==> src/rtl/branch_unit.sv <==
// branch_unit: evaluates the PSW branch condition from IR and, when taken,
// requests the bus and strobes a one-cycle PC load of the branch target.
module branch_unit #(
    parameter int DATA_W = 16,
    parameter int OFF_W  = 8
) (
    input  logic              clk,
    input  logic              reset,
    input  logic              start,
    input  logic [2:0]        IR_cond,
    input  logic [OFF_W-1:0]  IR_offset,
    input  logic [1:0]        PSW_in,
    input  logic [DATA_W-1:0] PC_in,
    input  logic              bus_gnt,
    output logic              bus_req,
    output logic [DATA_W-1:0] PC_out,
    output logic              PC_load,
    output logic              taken,
    output logic              busy,
    output logic              done
);
    typedef enum logic [2:0] {IDLE, EVAL, CALC, REQ, LOAD, DONE} state_t;
    state_t state, state_nx;
    logic [2:0]        cond_q;
    logic [OFF_W-1:0]  off_q;
    logic [1:0]        psw_q;
    logic [DATA_W-1:0] pc_q;
    logic [7:0]        cond_tab;
    logic              z, n;
    assign z = psw_q[0];
    assign n = psw_q[1];
    // bit i of the table is the outcome of condition code i
    assign cond_tab = {1'b0, ~n & ~z, n | z, ~n, n, ~z, z, 1'b1};
    always_ff @(posedge clk) begin
        state <= reset ? IDLE : state_nx;
    end
    always_ff @(posedge clk) begin
        if (reset) begin
            cond_q <= '0;
            off_q  <= '0;
            psw_q  <= '0;
            pc_q   <= '0;
            taken  <= 1'b0;
            PC_out <= '0;
        end else begin
            if (state == IDLE && start) begin
                cond_q <= IR_cond;
                off_q  <= IR_offset;
                psw_q  <= PSW_in;
                pc_q   <= PC_in;
            end
            if (state == EVAL) taken <= cond_tab[cond_q];
            if (state == CALC) PC_out <= pc_q + {{(DATA_W-OFF_W){off_q[OFF_W-1]}}, off_q};
        end
    end
    always_comb begin
        state_nx = state;
        case (state)
            IDLE:    state_nx = start ? EVAL : IDLE;
            EVAL:    state_nx = cond_tab[cond_q] ? CALC : DONE;
            CALC:    state_nx = REQ;
            REQ:     state_nx = bus_gnt ? LOAD : REQ;
            LOAD:    state_nx = DONE;
            DONE:    state_nx = IDLE;
            default: state_nx = IDLE;
        endcase
    end
    always_comb begin
        bus_req = state == REQ;
        PC_load = state == LOAD;
        done    = state == DONE;
        busy    = state != IDLE;
    end
endmodule

==> config.mk <==
export PLATFORM = ihp-sg13g2
export DESIGN_NAME = branch_unit
export DESIGN_NICKNAME = d
export VERILOG_FILES = /design/src/rtl/branch_unit.sv
export SDC_FILE = /design/constraint.sdc
export NUM_CORES = 1
export LEC_CHECK = 0
export BUFFER_PORTS_ARGS = -buffer_cell sg13g2_buf_2
export CAP_MARGIN = 25
export CELL_PAD_IN_SITES_DETAIL_PLACEMENT = 1
export CELL_PAD_IN_SITES_GLOBAL_PLACEMENT = 1
export CORE_MARGIN = 20
export CORE_UTILIZATION = 28
export CTS_CLUSTER_DIAMETER = 100
export DETAILED_ROUTE_END_ITERATION = 10
export MAX_ROUTING_LAYER = Metal4
export PLACE_DENSITY = 0.58
export SLEW_MARGIN = 5
export SYNTH_ARGS = -nofsm -noshare
export SYNTH_HDL_FRONTEND = slang
export SYNTH_SLANG_ARGS = --single-unit
==> constraint.sdc <==
create_clock -name clk -period 4.1 [get_ports clk]
set_clock_uncertainty 0.2 [all_clocks]
set_input_delay 0 -clock clk [delete_from_list [all_inputs] [get_ports clk]]
set_output_delay 0 -clock clk [all_outputs]
set_load 0.02 [all_outputs]
* Word-level counts from Yosys, hierarchy flattened
Cells that the tools add are included.
** Operators by class
- $add $sub $neg :: 1
- Order comparisons :: 1
- Equal/unequal tests :: 5
- Reduce and logical (&&, ||, !) cells :: 3
- Bitwise gates (word level) :: 4
- Multiplexer cells :: 6
** Operator list (number)
- adder 16 bit :: 1
- one-hot mux 3 bit (5 select lines) :: 1
- equality test 3 x 2 -> 1 bit (second input constant) :: 2
- equality test 3 bit (second input constant) :: 2
- two-way mux 3 bit :: 2
- < comparator 3 x 4 -> 1 bit (second input constant) :: 1
- binary-select mux 1 bit (select 3 bit) :: 1
- equality test 3 x 1 -> 1 bit (second input constant) :: 1
- zero test 3 bit :: 1
- nonzero test 3 bit :: 1
- two-way mux 1 bit :: 2
- NOT 1 bit :: 2
- bitwise AND 1 bit :: 1
- logical AND 1 bit :: 1
- bitwise OR 1 bit :: 1
** Storage, ports and cells
- Register bits :: 49
- Logic and storage cells :: 27
- Output and inout bits :: 21

* Logic depth before layout (Yosys ltp)
Gate-level depths: netlist (run 1).
- Word-level depth :: 6
- Gate-level depth with buffers :: 8

* Worst setup path before layout (run 1)
No wires, ideal clock.
- Path type :: flip-flop to flip-flop
- From :: reg off_q[0]
- To :: reg PC_out[9]
- Path slack :: 2693 ps
- Cell stages (with the launch flop) :: 8
- Period minus slack after synthesis :: 1407 ps
- Data required time :: 3772 ps
- Library setup time :: 128 ps
- Path buffers :: 1
- Arrival time :: 1079 ps
- Cell sequence :: dfrbpq_1 a22oi_1 o21ai_1 a21o_2 buf_8 a221oi_1 mux2_1 o21ai_1
** Between the ends
- Longest elaborated chain between the ends :: 1
** Ends and longest elaborated chain
- start: declaration :: RTL line 25 : logic [OFF_W-1:0] off_q;
- start signal: assignment :: RTL line 48 : off_q <= IR_offset;
- adder 16 bit :: RTL line 53 : if (state == CALC) PC_out <= pc_q + {{(DATA_W-OFF_W){off_q[OFF_W-1]}}, off_q};
- end signal: assignment :: RTL line 53
- end: declaration :: RTL line 16 : output logic [DATA_W-1:0] PC_out,
No other way between the ends.
A chain may end at the register's enable or synchronous reset.

* Worst setup path in the final report (run 1)
- From :: reg state[2]
- To :: reg pc_q[7]
** Between the ends
- Longest elaborated chain between the ends :: 2
** Ends and longest elaborated chain
- start: declaration :: RTL line 23 : state_t state, state_nx;
- start signal: assignment :: RTL line 35 : state <= reset ? IDLE : state_nx;
- zero test 3 bit :: RTL line 46 : if (state == IDLE && start) begin
- logical AND 1 bit :: RTL line 46
- end signal: assignment :: RTL line 50 : pc_q <= PC_in;
- end: declaration :: RTL line 27 : logic [DATA_W-1:0] pc_q;
No other way between the ends.

==> results of run 1 <==
-- layout make-up --
cell class              instances  area (sq um)  area share [%]
multi-input cells             294          2740            38.5
clock inverters                 7          38.1           0.536
clock buffers                   9           131            1.84
tie cells                      49           356            5.01
flip-flops and latches         49          2400            33.8
repair buffers                128          1420            19.9
inverters                       5          27.2           0.383
-- power by group through the flow --
| stage | Clock, W | Sequential [W] | Combinational (W) |
|---|---|---|---|
| detailed placement | 0 | 0.000741 | 0.000207 |
| floorplan | 0 | 0.000735 | 0.000143 |
| global placement | 0 | 0.000739 | 0.000204 |
| finish | 0.000205 | 0.000730 | 0.000237 |
| global route | 0.000236 | 0.000735 | 0.000267 |
| CTS | 0.000217 | 0.000730 | 0.000239 |
-- worst reg2reg max path: cells and delay by family, from the launching register on --
family | cells | stage delay, ns
buffers and inverters | 3 | 0.92
and+or+nand+nor | 3 | 0.46
DFF | 1 | 0.18
AOI/OAI and AO/OA | 1 | 0.07
-- layout by cell type (no fill, tap or decap), types with 3 or more instances in the layout --
master	n
mux2_1	3
nand2b_1	14
nor3_1	18
nand3_1	7
nand3b_1	11
or2_1	3
nor2b_1	11
buf_4	9
nand2_1	83
inv_1	12
xnor2_1	7
tiehi	49
buf_1	32
dfrbpq_1	49
xor2_1	6
and2_1	7
dlygate4sd3_1	43
or3_1	6
a22oi_1	9
buf_2	53
a221oi_1	3
o21ai_1	14
a21o_1	3
nor2_1	22
nor4_1	6
nand4_1	3
and4_1	3
a21oi_1	50
-- through the flow --
step	instances	cell area, sq um	util (%)	hold WS (ns)
floorplan	423	5740	-	-0.0942
global placement	482	6230	33.1	-0.0278
detailed placement	482	6230	33.1	-0.0213
CTS	541	7100	37.8	0.0882
global route	541	7100	37.8	0.0709
finish	541	7100	37.8	0.0943
-- cells by family (layout without fill, tap and decap cells) --
| kind of cell | count (synthesis) | after routing | share of synthesized area, % |
|---|---|---|---|
| other cells | 1 | 49 | 0.135 |
| compound gates | 81 | 81 | 14.6 |
| xor+xnor | 13 | 13 | 3.50 |
| flops | 49 | 49 | 44.5 |
| buf+inv | 31 | 149 | 4.61 |
| simple gates | 197 | 197 | 31.6 |
| mux | 3 | 3 | 1.01 |
-- state kept, by name (all words and copies together), names as in the netlist --
name / count
off_q: 8
state: 3
cond_q: 3
pc_q: 16
taken: 1
PC_out: 16
psw_q: 2
-- cell usage after synthesis --
master	number	area share [%]
or3_1	6	1.4
inv_1	5	0.50
nor4_1	6	1.2
and3_1	1	0.24
nor2_1	22	3.0
o21ai_1	14	2.4
nand2_1	83	11
a221oi_1	3	0.81
xnor2_1	7	1.9
a21oi_1	50	8.4
buf_8	1	0.44
buf_2	5	0.84
nor3_1	18	3.0
a22oi_1	9	1.8
xor2_1	6	1.6
nand4_1	3	0.61
and2_1	7	1.2
nor2b_2	1	0.24
nor2b_1	11	1.9
mux2_1	3	1.0
and4_1	3	0.81
dfrbpq_1	49	45
buf_4	1	0.27
a21o_2	1	0.27
a21oi_2	1	0.27
nand3b_1	11	2.6
buf_1	19	2.6
tiehi	1	0.13
or4_1	1	0.27
nand3_1	7	1.2
or2_1	3	0.50
nand2b_1	14	2.4
a21o_1	3	0.71
-- metal layers --
| layer | share of wire, % | routed length (um) | GRT usage [%] |
|---|---|---|---|
| Metal5 | 0 | 0 | - |
| Metal4 | 0.66 | 81 | 0 |
| Metal3 | 43 | 5200 | 8.16 |
| Metal2 | 57 | 6930 | 14.4 |
-- worst max-delay path by stage --
stage | end | from | cells past startpoint | slack (ns)
after floorplan | PC_out[9] | off_q[0] | 7 | 2.69
after global placement | pc_q[5] | state[2] | 8 | 2.47
after detailed placement | pc_q[6] | state[2] | 8 | 2.43
after CTS | off_q[6] | state[2] | 7 | 2.18
after global routing | pc_q[7] | state[2] | 7 | 2.01
final | pc_q[7] | state[2] | 7 | 2.14
==> summary.txt, run 1 <==
Status
  • Status: complete, no violations

Power and ir drop
  • Part of the power in combinational logic: 20.2%
  • P_sw: 0.000273 W
  • Switching share of power: 23.3%
  • Static leakage: 714 nW
  • Flop pwr share: 62.3%
  • Peak supply drop: 2020 uV
  • Power, Total: 0.00117 W
  • P_int: 0.000899 W
  • Clock share of power: 17.5%
  • Pwr Density: 165 mW/mm^2

Die
  • Starting density of the core: 28.7%
  • Die extent in x: 179 um
  • Die area: 0.0320 sq mm
  • Die Y: 179 um
  • # Taps: 0
  • Core box area: 0.0188 sq mm
  • Row cnt: 36
  • Top Ports: 54

STA
  • Final worst path period need: 1.96 ns
  • Max-fanout violation count: 0
  • Slack of the critical path: 2.14 ns
  • # setup viols final: 0
  • Period utilization: 47.7%
  • Slew Viols, Final: 0
  • Slew @ Worst Pin: 0.256 ns
  • Fmax: 511 MHz
  • Unrepaired setup endpoints after global routing: false
  • Slew headroom: 89.8%
  • Final Hold Fails: 0
  • Total Negative Setup Slacks: 0 ns

Clocking
  • CTS Hold Bufs: 43
  • Clock Path Buffers: 2
  • CTS tree: done
  • Worst-Skew Late Latency: 0.24 ns
  • Postcts setup bufs: 0
  • CTS Buf Count: 9
  • Clock sink count: 49
  • H-tree depth: 3
  • CTS root buffer: buf_4
  • Clk slew on worst S/H paths: 0.05 ns
  • CTS resizes: 0

Drt
  • DRC: 0
  • Routed WL: 12200 um
  • Routed Antenna Nets: 0
  • Router iterations before antenna repair: 4
  • WL/cell: 22.6 um
  • First DRT Iteration DRCs: 102
  • DR vias/cell: 5.36
  • Via count: 2901

Global route
  • Total grt overflow: 0
  • Largest net degree at the start of global routing: 9
  • Initial antenna violation count: 0
  • First-pass GRT wire length: 20000 um
  • Tot GR Track Use: 7.58%
  • Vias in the first global route: 3175

Worst hold path
  • Worst Hold Launch: reset
  • Hold Crit Endpoint: PC_out[12]
  • WHS Path Cells: 3
  • Min-delay worst type: input pin to flop

Synth
  • Sequential share of the synthesized area: 44.5%
  • Synth Register Bits: 49
  • Gate Count Post-Synth: 375
  • Synth Cell Area: 0.00539 sq mm
  • YS warnings: 1
  • Post-synth cell types: 33
  • Post-synthesis average cell area: 14.4 sq um

Place
  • Buffers on Ports: 53
  • Pre-CTS setup slack: 2.43 ns
  • GPL Wtd Cong: 0.626
  • HPWL Detailed: 9480 um

Worst setup path
  • Worst path buffer plus inverter count: 3
  • CP startpoint kind: flop
  • FF-to-FF Start: state[2]
  • Data required time of the critical path: 4.02 ns
  • Reg2reg path depth: 7
  • Crit path max fanout: 8
  • CP delay by family, top: buffers and inverters
  • CP max-delay cell: dlygate4sd3_1
  • Critical path cell sequence: buf_1, nor3_1, and2_1, nand2_1, dlygate4sd3_1, a21oi_1, dlygate4sd3_1
  • Slowest stage delay, CP: 0.41 ns
  • CP Capture Type: flop
  • Worst path arrival time: 1.88 ns
  • WS Path Type: flop to flop
  • CP dominant cell by count: dlygate4sd3_1
  • Flop2flop setup slack: 2.14 ns
  • Worst reg2reg path endpoint: pc_q[7]

Finish
  • Area growth, synth to finish: 31.7%
  • Fill cells: 1398
  • Diode count: 0
  • Share of cells above drive strength 1: 12.0%
  • Fin nets: 569

Job
  • MaxCap Viol Count: 0
Power figures use the tool's default switching activity.
==> inputs of run 2 (changes only) <==
--- a/config.mk
+++ b/config.mk
@@ -14,7 +14,7 @@
 export CTS_CLUSTER_DIAMETER = 100
 export DETAILED_ROUTE_END_ITERATION = 10
 export MAX_ROUTING_LAYER = Metal4
-export PLACE_DENSITY = 0.58
+export PLACE_DENSITY = 0.6
 export SLEW_MARGIN = 5
 export SYNTH_ARGS = -nofsm -noshare
 export SYNTH_HDL_FRONTEND = slang
==> constraint.sdc (replaced) <==
create_clock -name clk -period 1.7 [get_ports clk]
set_clock_uncertainty 0.2 [all_clocks]
set_input_delay 0 -clock clk [delete_from_list [all_inputs] [get_ports clk]]
set_output_delay 0 -clock clk [all_outputs]
set_load 0.02 [all_outputs]
==> run 2 against run 1 <==
Effect of this change:
- register-to-register slack got worse by 2.0 ns
- sequential power rose by 140%
- utilization decreased by 0.49 points
- first-iteration DRC count decreased by 37%
- design area is 1.3% lower
- via count about the same
- critical path depth unchanged
- cell count shrank 0.37%
- non-clock buffer count is 2 lower
- total power rose by 140%
- global-route usage shrank 0.35 points
- largest cell class unchanged
==> summary.txt, run 2 (same netlist as run 1, synthesis figures left out) <==
Global route
  • Total grt overflow: 0 (unchanged)
  • Largest net degree at the start of global routing: 9 (unchanged)
  • Tot GR Track Use: 7.23% (-0.35 points)
  • Initial antenna violation count: 0 (unchanged)
  • First-pass GRT wire length: 19100 um (-4.5%)
  • Vias in the first global route: 3141 (-1.1%)

Finish
  • Fill cells: 1414 (+1.1%)
  • Share of cells above drive strength 1: 13.0% (+0.97 points)
  • Cell area after layout: 0.00701 sq mm (-1.3%)
  • Most frequent cells in the layout: 83 x nand2_1, 57 x buf_2, 49 x dfrbpq_1, 49 x tiehi, 49 x a21oi_1
  • Most common cell after layout, fill and taps aside: nand2_1
  • Multi-input gate area: 0.00274 sq mm (+0.20%)
  • Diode count: 0 (unchanged)
  • Reg area: 0.00240 sq mm (unchanged)
  • Area growth, synth to finish: 30.0%
  • Biggest regs: PC_out: 16 flops, pc_q: 16 flops, off_q: 8 flops
  • Final Non-Filler Cells: 539 (-0.37%)
  • Fin nets: 567 (-0.35%)

Die
  • Core box area: 0.0188 sq mm (unchanged)
  • Starting density of the core: 28.7% (unchanged)
  • # Taps: 0 (unchanged)
  • Row cnt: 36 (unchanged)
  • Die area: 0.0320 sq mm (unchanged)
  • Top Ports: 54 (unchanged)
  • Die Y: 179 um (unchanged)
  • Die extent in x: 179 um (unchanged)

Worst setup path
  • Crit path max fanout: 4 (-4)
  • WS Path Type: flop to flop
  • CP delay by family, top: compound AO/OA/AOI/OAI gates
  • Worst path buffer plus inverter count: 1 (-2)
  • Slowest stage delay, CP: 0.22 ns (-0.19 ns)
  • CP startpoint kind: flop
  • CP Capture Type: flop
  • CP max-delay cell: dfrbpq_1
  • Worst path arrival time: 1.49 ns (-0.39 ns)
  • Flop2flop setup slack: 0.12 ns (-2.02 ns)
  • Critical path cell sequence: a22oi_1, o21ai_1, a21o_2, buf_2, a21oi_1, or3_1, a221oi_1
  • Data required time of the critical path: 1.61 ns (-2.41 ns)

Drt
  • WL/cell: 22.3 um (-1.1%)
  • Router iterations before antenna repair: 4 (unchanged)
  • Routed Antenna Nets: 0 (unchanged)
  • DRC: 0 (unchanged)
  • First DRT Iteration DRCs: 64 (-37%)
  • DR vias/cell: 5.38 (+0.41%)
  • Via count: 2902 (+0.034%)
  • Routed WL: 12000 um (-1.5%)

STA
  • Slew headroom: 87.8% (-2.0 points)
  • # setup viols final: 0 (unchanged)
  • Max-fanout violation count: 0 (unchanged)
  • Final hold slack: 0.0972 ns (+0.00289 ns)
  • Final Hold Fails: 0 (unchanged)
  • Period utilization: 92.9% (+45 points)
  • Final worst path period need: 1.58 ns (-0.378 ns)
  • Slack of the critical path: 0.120 ns (-2.02 ns)
  • Slew Viols, Final: 0 (unchanged)
  • Slew @ Worst Pin: 0.306 ns (+0.0497 ns)
  • Fmax: 633 MHz (+24%)

Clocking
  • Clock Path Buffers: 2 (unchanged)
  • Clock sink count: 49 (unchanged)
  • CTS Buf Count: 9 (unchanged)
  • CTS root buffer: buf_4
  • Clk slew on worst S/H paths: 0.05 ns (about the same)
  • CTS tree: done
  • Worst-Skew Late Latency: 0.24 ns (about the same)
  • H-tree depth: 3 (unchanged)

Job
  • MaxCap Viol Count: 0 (unchanged)

Worst hold path
  • Min-delay worst type: flop to flop

Power and ir drop
  • Static leakage: 713 nW (-0.27%)
  • Peak supply drop: 7030 uV (+250%)
  • Pwr Density: 400 mW/mm^2 (+140%)

Place
  • HPWL Detailed: 9350 um (-1.3%)
  • Cell total after placement: 486 (+0.83%)
  • Buffers on Ports: 53 (unchanged)
  • Pre-CTS setup slack: 0.139 ns (-2.29 ns)
  • Cell area after placement: 0.00627 sq mm (+0.55%)
  • GPL Wtd Cong: 0.617 (-1.5%)

Status
  • Status: complete, no violations
run 2: cell types whose count changed in the layout (fill, tap and decap cells not counted):
cell,delta
dlygate4sd3_1,-10
buf_1,+4
a21oi_1,-1
buf_2,+4
a21oi_2,+1
run 2: worst register-to-register path: cells and delay by family (launching register included):
kind / cells / stage delay [ns]
AOI/OAI and AO/OA: 5 / 0.77
and+or+nand+nor: 1 / 0.18
DFF: 1 / 0.22
buffers and inverters: 1 / 0.09
run 2: final timing paths:
kind,from,cells past startpoint,endpoint
worst max-delay path,pc_q[0],7,PC_out[12]
worst min-delay path,PC_out[1],2,PC_out[1]
worst max register to register,pc_q[0],7,PC_out[12]
worst min register to register,PC_out[1],2,PC_out[1]
run 2: cell type report:
cell class,count,share of cell area [%]
clock buffer,9,1.86
sequential,49,34.2
inverter,5,0.388
clock inverter,7,0.543
multi-input combinational,294,39.1
timing repair buffer,126,18.8
tie,49,5.07
run 2: timing repair:
action	4_1_cts	5_1_grt
setup endpoints to repair	0	5
hold buffers	33	0
endpoints found under the hold margin	36	0
resized for setup	0	1
setup buffers	0	4
run 2: power by group:
group / internal, W / total [W] / switching (W)
registers: 0.00169 / 0.00176 / 0.0000660
clock network: 0.000208 / 0.000488 / 0.000279
logic: 0.000249 / 0.000557 / 0.000308
total: 0.00215 / 0.00280 / 0.000654
run 2: routing by layer:
metal | vias to the layer above | global-route usage, % | wire, um
Metal4 | 0 | 0.0430 | 99
Metal5 | - | - | 0
Metal1 | 1592 | - | -
Metal3 | 15 | 7.71 | 5090
Metal2 | 1295 | 13.8 | 6840
run 2: stage by stage:
| stage | power [W] | util (%) | TNS [ns] |
|---|---|---|---|
| 2_1_floorplan | 0.00212 | - | 0 |
| 3_3_place_gp | 0.00228 | 33.3 | 0 |
| 3_5_place_dp | 0.00229 | 33.3 | 0 |
| 4_1_cts | 0.00284 | 37.1 | 0 |
| 5_1_grt | 0.00295 | 37.3 | -0.00231 |
| 6_report | 0.00280 | 37.3 | 0 |
